<file path="src/rtl/key_debounce.sv">
// Multi-channel key debouncer: two-flop synchronizer, per-channel debounce FSM,
// press/release pulses, and an optional long-press pulse enabled by KEY_LONG_PRESS_EN.
`timescale 1ns/1ps

module key_debounce #(
  parameter int KEY_WIDTH       = 4,
  parameter int DEBOUNCE_CYCLES = 1000000,
  parameter int LONG_CYCLES     = 50000000,
  parameter bit ACTIVE_LOW      = 1'b1
) (
  input  logic                 clk,
  input  logic                 rst,
  input  logic [KEY_WIDTH-1:0] key_in,
  output logic [KEY_WIDTH-1:0] key_level,
  output logic [KEY_WIDTH-1:0] key_press,
  output logic [KEY_WIDTH-1:0] key_release,
  output logic [KEY_WIDTH-1:0] key_long
);

  localparam int              CNT_W    = $clog2(DEBOUNCE_CYCLES + 1);
  localparam logic [CNT_W-1:0] CNT_LAST = CNT_W'(DEBOUNCE_CYCLES - 1);
  localparam logic [CNT_W-1:0] CNT_ONE  = CNT_W'(1);

  typedef enum logic [1:0] {
    IDLE      = 2'd0,
    PRESS_CNT = 2'd1,
    HELD      = 2'd2,
    REL_CNT   = 2'd3
  } state_e;

  logic [KEY_WIDTH-1:0] sync1_q;
  logic [KEY_WIDTH-1:0] sync2_q;
  logic [KEY_WIDTH-1:0] key_s;

  // Synchronizer resets to the raw "released" level so no phantom press follows reset.
  // NOTE: sequential state uses non-blocking (<=) so every flop samples pre-edge values.
  always_ff @(posedge clk) begin
    if (rst) begin
      sync1_q <= {KEY_WIDTH{ACTIVE_LOW}};
      sync2_q <= {KEY_WIDTH{ACTIVE_LOW}};
    end else begin
      sync1_q <= key_in;
      sync2_q <= sync1_q;
    end
  end

  assign key_s = ACTIVE_LOW ? ~sync2_q : sync2_q;

  for (genvar g = 0; g < KEY_WIDTH; g++) begin : g_ch
    state_e           state_q, state_d;
    logic [CNT_W-1:0] cnt_q, cnt_d;
    logic             level_q, level_d;
    logic             press_q, press_d;
    logic             rel_q, rel_d;

    always_ff @(posedge clk) begin
      if (rst) begin
        state_q <= IDLE;
        cnt_q   <= '0;
        level_q <= 1'b0;
        press_q <= 1'b0;
        rel_q   <= 1'b0;
      end else begin
        state_q <= state_d;
        cnt_q   <= cnt_d;
        level_q <= level_d;
        press_q <= press_d;
        rel_q   <= rel_d;
      end
    end

    // NOTE: every output of this block gets a default first, so no latch is inferred.
    always_comb begin
      state_d = state_q;
      cnt_d   = cnt_q;
      level_d = level_q;
      press_d = 1'b0;
      rel_d   = 1'b0;
      unique case (state_q)
        IDLE: begin
          cnt_d = '0;
          if (key_s[g]) state_d = PRESS_CNT;
        end
        PRESS_CNT: begin
          if (!key_s[g]) begin
            state_d = IDLE;
            cnt_d   = '0;
          end else if (cnt_q == CNT_LAST) begin
            state_d = HELD;
            cnt_d   = '0;
            level_d = 1'b1;
            press_d = 1'b1;
          end else begin
            cnt_d = cnt_q + CNT_ONE;
          end
        end
        HELD: begin
          cnt_d = '0;
          if (!key_s[g]) state_d = REL_CNT;
        end
        REL_CNT: begin
          if (key_s[g]) begin
            state_d = HELD;
            cnt_d   = '0;
          end else if (cnt_q == CNT_LAST) begin
            state_d = IDLE;
            cnt_d   = '0;
            level_d = 1'b0;
            rel_d   = 1'b1;
          end else begin
            cnt_d = cnt_q + CNT_ONE;
          end
        end
        default: begin
          state_d = IDLE;
          cnt_d   = '0;
        end
      endcase
    end

    assign key_level[g]   = level_q;
    assign key_press[g]   = press_q;
    assign key_release[g] = rel_q;

`ifdef KEY_LONG_PRESS_EN
    localparam int               HOLD_W    = $clog2(LONG_CYCLES + 1);
    localparam logic [HOLD_W-1:0] HOLD_LAST = HOLD_W'(LONG_CYCLES - 1);
    localparam logic [HOLD_W-1:0] HOLD_MAX  = HOLD_W'(LONG_CYCLES);
    localparam logic [HOLD_W-1:0] HOLD_ONE  = HOLD_W'(1);

    logic [HOLD_W-1:0] hold_q, hold_d;
    logic              long_q, long_d;

    always_ff @(posedge clk) begin
      if (rst) begin
        hold_q <= '0;
        long_q <= 1'b0;
      end else begin
        hold_q <= hold_d;
        long_q <= long_d;
      end
    end

    // Only a fresh press restarts the hold timer; a release bounce back into HELD keeps it,
    // and saturating at LONG_CYCLES guarantees a single long pulse per press.
    always_comb begin
      hold_d = hold_q;
      long_d = 1'b0;
      if (state_q == PRESS_CNT && state_d == HELD) begin
        hold_d = '0;
      end else if (state_q == HELD || state_q == REL_CNT) begin
        if (hold_q == HOLD_LAST) long_d = 1'b1;
        if (hold_q != HOLD_MAX)  hold_d = hold_q + HOLD_ONE;
      end
    end

    assign key_long[g] = long_q;
`else
    assign key_long[g] = 1'b0;
`endif
  end

endmodule

</file>
<file path="config.mk">
export PLATFORM = ihp-sg13g2
export DESIGN_NAME = key_debounce
export DESIGN_NICKNAME = d
export VERILOG_FILES = /design/src/rtl/key_debounce.sv
export SDC_FILE = /design/constraint.sdc
export NUM_CORES = 1
export LEC_CHECK = 0
export BUFFER_PORTS_ARGS = -buffer_cell sg13g2_buf_2
export CAP_MARGIN = 0
export CORE_AREA = 18 18 186 189
export DETAILED_ROUTE_END_ITERATION = 10
export DIE_AREA = 0 0 204 207
export PLACE_DENSITY = 0.55
export SYNTH_ARGS = -nofsm -noshare
export SYNTH_HDL_FRONTEND = slang
export SYNTH_SLANG_ARGS = --single-unit
</file>
<file path="constraint.sdc">
create_clock -name clk -period 2 [get_ports clk]
set_input_delay 0.3 -clock clk [delete_from_list [all_inputs] [get_ports clk]]
set_output_delay 0.3 -clock clk [all_outputs]
set_load 0.01 [all_outputs]
</file>
==> results of run 1 <==
==> layer usage <==
layer / up-vias / GRT usage (%)
Metal1: 1902 / -
Metal2: 1441 / 10.8
Metal3: 33 / 6.00
Metal4: 0 / 0
Metal5: - / 0
==> final timing paths <==
check                   start               to  cells after the start  slack [ns]
max          g_ch[3].cnt_q[0]  g_ch[3].level_q                      5        0.52
min                 key_in[0]       sync1_q[0]                      2        0.17
max reg2reg  g_ch[3].cnt_q[0]  g_ch[3].level_q                      5        0.52
min reg2reg        sync1_q[2]       sync2_q[2]                      1        0.28
==> through the flow <==
step | total power, mW | area [µm²] | instances
global placement | 3.04 | 10100 | 621
detailed placement | 3.04 | 10100 | 621
CTS | 4.87 | 10900 | 642
finish | 4.82 | 10900 | 642
global route | 4.96 | 10900 | 642
floorplan | 3.02 | 10200 | 634
==> logic make-up (layout without fill, tap and decap cells) <==
group                     after synthesis  count (layout)
and+or+nand+nor                       256             256
DFF                                   108             108
muxes                                   5               5
AOI/OAI and AO/OA                      14              14
other                                   2             112
buffers and inverters                  62              70
xor gates and xnor gates               77              77
==> worst max-delay path, delay by kind of cell (launching register included) <==
family,cells,cell delay (ns)
mux,1,0.19
simple gates,4,0.94
flops,1,0.23
==> power by group through the flow <==
stage	Sequential (mW)	Clock (mW)	Combinational (mW)
2_1_floorplan	2.96	0	0.0588
3_3_place_gp	2.97	0	0.0697
3_5_place_dp	2.97	0	0.0707
4_1_cts	2.94	1.86	0.0709
5_1_grt	2.94	1.93	0.0843
6_report	2.94	1.81	0.0726
==> sequential cells by signal (all words and copies together) (netlist names) <==
name / count
g_ch.state_q: 8
g_ch.level_q: 4
g_ch.press_q: 4
sync2_q: 4
sync1_q: 4
g_ch.cnt_q: 80
g_ch.rel_q: 4
==> placed cells by master, fill, tap and decap left out, drive strengths merged <==
cell / count
a21o: 4
a21oi: 9
and2: 7
and3: 2
and4: 12
buf: 46
dfrbpq: 108
inv: 24
mux2: 5
nand2: 33
nand2b: 11
nand3: 23
nand3b: 2
nand4: 19
nor2: 97
nor2b: 6
nor3: 15
nor4: 12
o21ai: 1
or2: 13
or3: 2
or4: 2
tiehi: 108
tielo: 4
xnor2: 39
xor2: 38
==> cell type report <==
class,count,area share [%]
clock buffers,17,6.90
clock inverters,4,0.201
inverters,20,1.00
multi-input cells,352,33.4
flip-flops and latches,108,48.7
tie cells,112,7.49
repair buffers,29,2.22
==> metrics.csv, run 1 <==
stage;metric;value;unit
sta;grt_setup_unrepaired;no;
worst_setup_path;cp_common_cell;nand4_1;
synthesis;synth_comb_area_leader;simple AND/OR/NAND/NOR gates;
sta;setup_viol;0;
sta;drv_fanout;1;
floorplanning;tap_cells;0;
worst_setup_path;critical_path_class;reg -> reg;
pwr;leakage;1150;nW
route;drt-wirelength-per-cell;18.7;µm
clock_tree;ctsHoldBuffers;0;
cells_and_area;final-seq-area;5290;µm²
placement;portBuffers;17;
synthesis;ys_seq_area_share;56.2;%
sta;setup-tns-final;0;ns
sta;relSlewSlack;86.4;%
floorplanning;fp-row-count;45;
synthesis;synth.area.top_cells;dfrbpq_1, nor2_1, xnor2_1, xor2_1, buf_1;
synthesis;synth_seq_cells;108;
clock_tree;clk_pin_slew;0.03;ns
global_route;antenna_found_initial;0;
cells_and_area;area_delta_synth_final;15.4;%
flow_run;max_cap_violations;0;
cells_and_area;fill_cells;1768;
floorplanning;core;28500;µm²
clock_tree;cts-resized-gates;0;
sta;fin_crit_sh;74.1;%
clock_tree;postCtsSetupBuffers;0;
sta;fin_ws;0.519;ns
route;routed_wl;12000;µm
synthesis;synth.most_common_cell;dfrbpq_1;
pwr;powerDensity;444;nW/µm²
sta;timing.hold.ws;0.173;ns
placement;hpwl;8890;µm
synthesis;synth_ff_type;dfrbpq_1;
cells_and_area;drive_gt1_share;6.07;%
floorplanning;dieWidth;204;µm
pwr;p_int;4.16;mW
clock_tree;clock_sinks;108;
sta;hold_viol;0;
pwr;pwr-share-clk;37.5;%
synthesis;synth_cell_types;32;
sta;drv_slew;0;
global_route;track_usage;4.05;%
global_route;grt_max_degree;17;
synthesis;synthMuxAreaShare;0.964;%
sta;timing.fmax;675;MHz
synthesis;synthXorXnorAreaFrac;11.9;%
synthesis;syn_inst;524;
clock_tree;tritoncts;built;
pwr;p_sw;659;µW
route;route.detailed.drc;0;
placement;place.gp.congestion;0.456;
floorplanning;die_h;207;µm
global_route;grt_pass1_wl;19700;µm
route;vias_per_cell;5.26;
route;antenna_left;0;
route;vias;3376;
clock_tree;ctsRootBufferMaster;buf_8;
clock_tree;cts.htree.levels;4;
synthesis;avgSynthCellArea;18.0;µm²
worst_setup_path;required;2.19;ns
cells_and_area;final_nets;646;
placement;pre_cts_slack;0.508;ns
cells_and_area;final_core_util;38.1;%
synthesis;syn_area;9410;µm²
floorplanning;start_util;33.0;%
worst_setup_path;cp_max_fo;6;
synthesis;post-synth-top-area-cell;dfrbpq_1;
clock_tree;clockBufferDepth;2;
cells_and_area;multi_input_area;3630;µm²
worst_setup_path;arrival;1.67;ns
route;metal3_wirelength;4960;µm
synthesis;yosysWarnings;1;
synthesis;synth-simple-area-share;24.2;%
route;wl_metal4;216;µm
sta;finalClockSkew;0.00308;ns
clock_tree;clock_latency;0.30;ns
pwr;max-vdd-ir-drop;3160;µV
sta;tightest_slew;0.342;ns
worst_setup_path;cp_slowest_cell;nand4_1;
global_route;grt_pass1_vias;3346;
sta;fin_crit;1.48;ns
synthesis;synth_compound_area_share;1.50;%
run_status;violations;max-fanout violations;
clock_tree;cts_made_buffers;17;
route;drtIter0Drc;110;
pwr;p_seq_share;61.0;%
route;drt-metal2-wl;6830;µm
worst_setup_path;path_cells;nand4_1 -> nor4_2 -> nand4_1 -> mux2_1 -> or2_1;
worst_hold_path;min_path_type;in -> reg;
run_status;status;complete, but fails checks;
pwr;combPwrFrac;1.5;%
pwr;p_sw_share;13.7;%
worst_setup_path;critPathMaxStageDelay;0.31;ns
route;dr.pass1.iters;4;
worst_setup_path;startpoint_type;flip-flop;
floorplanning;die_area;42200;µm²
synthesis;synthTopCellsByCount;dfrbpq_1, nor2_1, xnor2_1;
route;top_layer_used;Metal4;
worst_setup_path;crit_path_end_kind;flip-flop;
synthesis;yosysTopAreaCellShare;56.2;%
global_route;grt_overflow;0;
cells_and_area;n_antenna_cell;0;
floorplanning;io_pins;22;
Note: power is estimated with default switching activity, not from simulation.
==> inputs of run 2 (changes only) <==
==> constraint.sdc (replaced) <==
create_clock -name clk -period 1.5 [get_ports clk]
set_input_delay 0.225 -clock clk [delete_from_list [all_inputs] [get_ports clk]]
set_output_delay 0.225 -clock clk [all_outputs]
set_load 0.01 [all_outputs]
==> run 2 against run 1 <==
  * Setup slack got worse by 0.32 ns
  * Critical endpoint is now g_ch[2].cnt_q[19]
  * Cell area grew 0.49%
  * The flow still finishes with violations (max-fanout violations)
  * Critical path type unchanged
  * Register-to-register slack got worse by 0.32 ns
  * First-iteration DRC count increased by 25%
  * Total power grew 33%
  * Critical path depth did not move
  * Hold slack got worse by 0.074 ns
==> metrics.csv, run 2 (synthesis results as in run 1) <==
stage;metric;value;unit;change
floorplanning;io_pins;22;;unchanged
cells_and_area;n_antenna_cell;0;;unchanged
placement;placed_cell_area;10100;µm²;+0.36%
sta;drv_slew;0;;unchanged
global_route;track_usage;4.00;%;-0.051 points
sta;setup-tns-final;0;ns;unchanged
run_status;violations;max-fanout violations;;
worst_setup_path;crit_path_end_kind;flip-flop;;
sta;tightest_slew;0.313;ns;-0.0292 ns
flow_run;max_cap_violations;0;;unchanged
cells_and_area;drive_gt1_share;6.16;%;+0.089 points
floorplanning;die_area;42200;µm²;unchanged
placement;portBuffers;17;;unchanged
cells_and_area;final_cell_mix;dfrbpq_1, tiehi, nor2_1;;
route;drt-wirelength-per-cell;18.0;µm;-3.9%
clock_tree;clock_latency;0.29;ns;about the same
clock_tree;tritoncts;built;;
clock_tree;cts.htree.levels;4;;unchanged
floorplanning;start_util;33.0;%;unchanged
pwr;p_sw_share;13.5;%;-0.18 points
global_route;grt_overflow;0;;unchanged
route;vias_per_cell;5.14;;-2.3%
sta;grt_setup_unrepaired;no;;
pwr;combPwrFrac;1.5;%;about the same
worst_setup_path;cp_max_fo;7;;+1
placement;hpwl;8830;µm;-0.63%
cells_and_area;top_regs;g_ch.cnt_q (80), g_ch.state_q (8);;
placement;dp.cells;626;;+0.81%
worst_setup_path;arrival;1.47;ns;-0.20 ns
sta;setup_viol;0;;unchanged
clock_tree;clock_sinks;108;;unchanged
floorplanning;die_h;207;µm;unchanged
worst_setup_path;cp_slowest_cell;nor4_2;;
route;drtIter0Drc;137;;+25%
pwr;leakage;1140;nW;-0.34%
pwr;p_int;5.55;mW;+33%
route;dr.pass1.iters;4;;unchanged
floorplanning;core;28500;µm²;unchanged
route;route.detailed.drc;0;;unchanged
clock_tree;ctsRootBufferMaster;buf_8;;
worst_setup_path;cp_common_cell;nand4_1;;
pwr;pwr-share-clk;37.4;%;about the same
route;vias;3336;;-1.2%
worst_setup_path;startpoint_type;flip-flop;;
pwr;total_power;6.41;mW;+33%
sta;timing.fmax;767;MHz;+14%
sta;relSlewSlack;87.5;%;+1.2 points
worst_setup_path;cp_top_family;simple AND/OR/NAND/NOR gates;;
global_route;grt_pass1_vias;3505;;+4.8%
pwr;powerDensity;588;nW/µm²;+32%
clock_tree;cts_made_buffers;17;;unchanged
clock_tree;clk_pin_slew;0.03;ns;about the same
worst_hold_path;min_path_type;in -> reg;;
run_status;status;complete, but fails checks;;
cells_and_area;area_delta_synth_final;15.9;%;
worst_setup_path;path_cells;nand4_1 -> nor4_2 -> nand4_1 -> xor2_1 -> nor2_1;;
sta;hold_viol;0;;unchanged
clock_tree;clockBufferDepth;2;;unchanged
cells_and_area;final_core_util;38.3;%;+0.18 points
cells_and_area;final_area;10900;µm²;+0.49%
route;antenna_left;0;;unchanged
global_route;grt_pass1_wl;19900;µm;+1.4%
pwr;max-vdd-ir-drop;3680;µV;+16%
global_route;grt_max_degree;17;;unchanged
sta;fin_crit;1.30;ns;-0.177 ns
worst_setup_path;critical_path_class;reg -> reg;;
pwr;p_sw;865;µW;+31%
cells_and_area;final_nets;653;;+1.1%
cells_and_area;fin_cells;649;;+1.1%
floorplanning;tap_cells;0;;unchanged
pwr;p_seq_share;61.1;%;about the same
placement;place.gp.congestion;0.458;;+0.53%
sta;drv_fanout;1;;unchanged
sta;finalClockSkew;0.00305;ns;-0.0000320 ns
cells_and_area;largest_reg_flops;80;;unchanged
floorplanning;fp-row-count;45;;unchanged
route;routed_wl;11700;µm;-2.9%
global_route;antenna_found_initial;0;;unchanged
sta;fin_crit_sh;87.0;%;+13 points
worst_setup_path;worst-path-buf-inv;0;;unchanged
cells_and_area;top_register;g_ch.cnt_q;;
worst_setup_path;critPathMaxStageDelay;0.35;ns;+0.04 ns
floorplanning;dieWidth;204;µm;unchanged
worst_setup_path;required;1.67;ns;-0.52 ns
clock_tree;cts-resized-gates;0;;unchanged
clock_tree;ctsHoldBuffers;0;;unchanged
run 2: changes by cell type in the layout (fill, tap and decap cells not counted), sizes merged:
cell and change:
buf +7
run 2: final timing paths:
kind / from / endpoint / slack [ns] / cells after the start
hold reg to reg: sync1_q[2] / sync2_q[2] / 0.28 / 1
setup / recovery: g_ch[2].cnt_q[0] / g_ch[2].cnt_q[19] / 0.20 / 5
setup reg to reg: g_ch[2].cnt_q[0] / g_ch[2].cnt_q[19] / 0.20 / 5
hold / removal: key_in[1] / sync1_q[1] / 0.1 / 2
run 2: power groups by stage:
stage	logic, mW	registers, mW	clock network (mW)
global route	0.114	3.92	2.57
CTS	0.0944	3.92	2.47
finish	0.0967	3.92	2.40
floorplan	0.0783	3.95	0
global placement	0.0933	3.96	0
detailed placement	0.0942	3.96	0
run 2: per-stage QoR:
stage                     hold slack, ns  setup slack [ns]
after detailed placement           0.271             0.169
after floorplan                    0.266             0.267
after CTS                         0.0732             0.139
final                             0.0984             0.195
after global placement             0.275             0.205
after global routing              0.0748            0.0583
run 2: area by class of cell:
type,instances,area [µm²]
sequential,108,5290
clock inverter,4,21.8
inverter,20,109
clock buffer,17,749
tie,112,813
timing repair buffer,36,294
fill,1772,17600
multi-input combinational,352,3630
run 2: routing by layer:
layer	part of all wire, %	global-route usage, %	up-vias	wire (µm)
Metal4	1.0	0	0	121
Metal1	-	-	1914	-
Metal5	0	0	-	0
Metal2	57	10.5	1396	6690
Metal3	42	6.04	26	4860
run 2: what timing repair did:
item                       4_1_cts  5_1_grt
setup endpoints to repair        0        1
setup buffers                    0        2
hold endpoints to repair         0        0
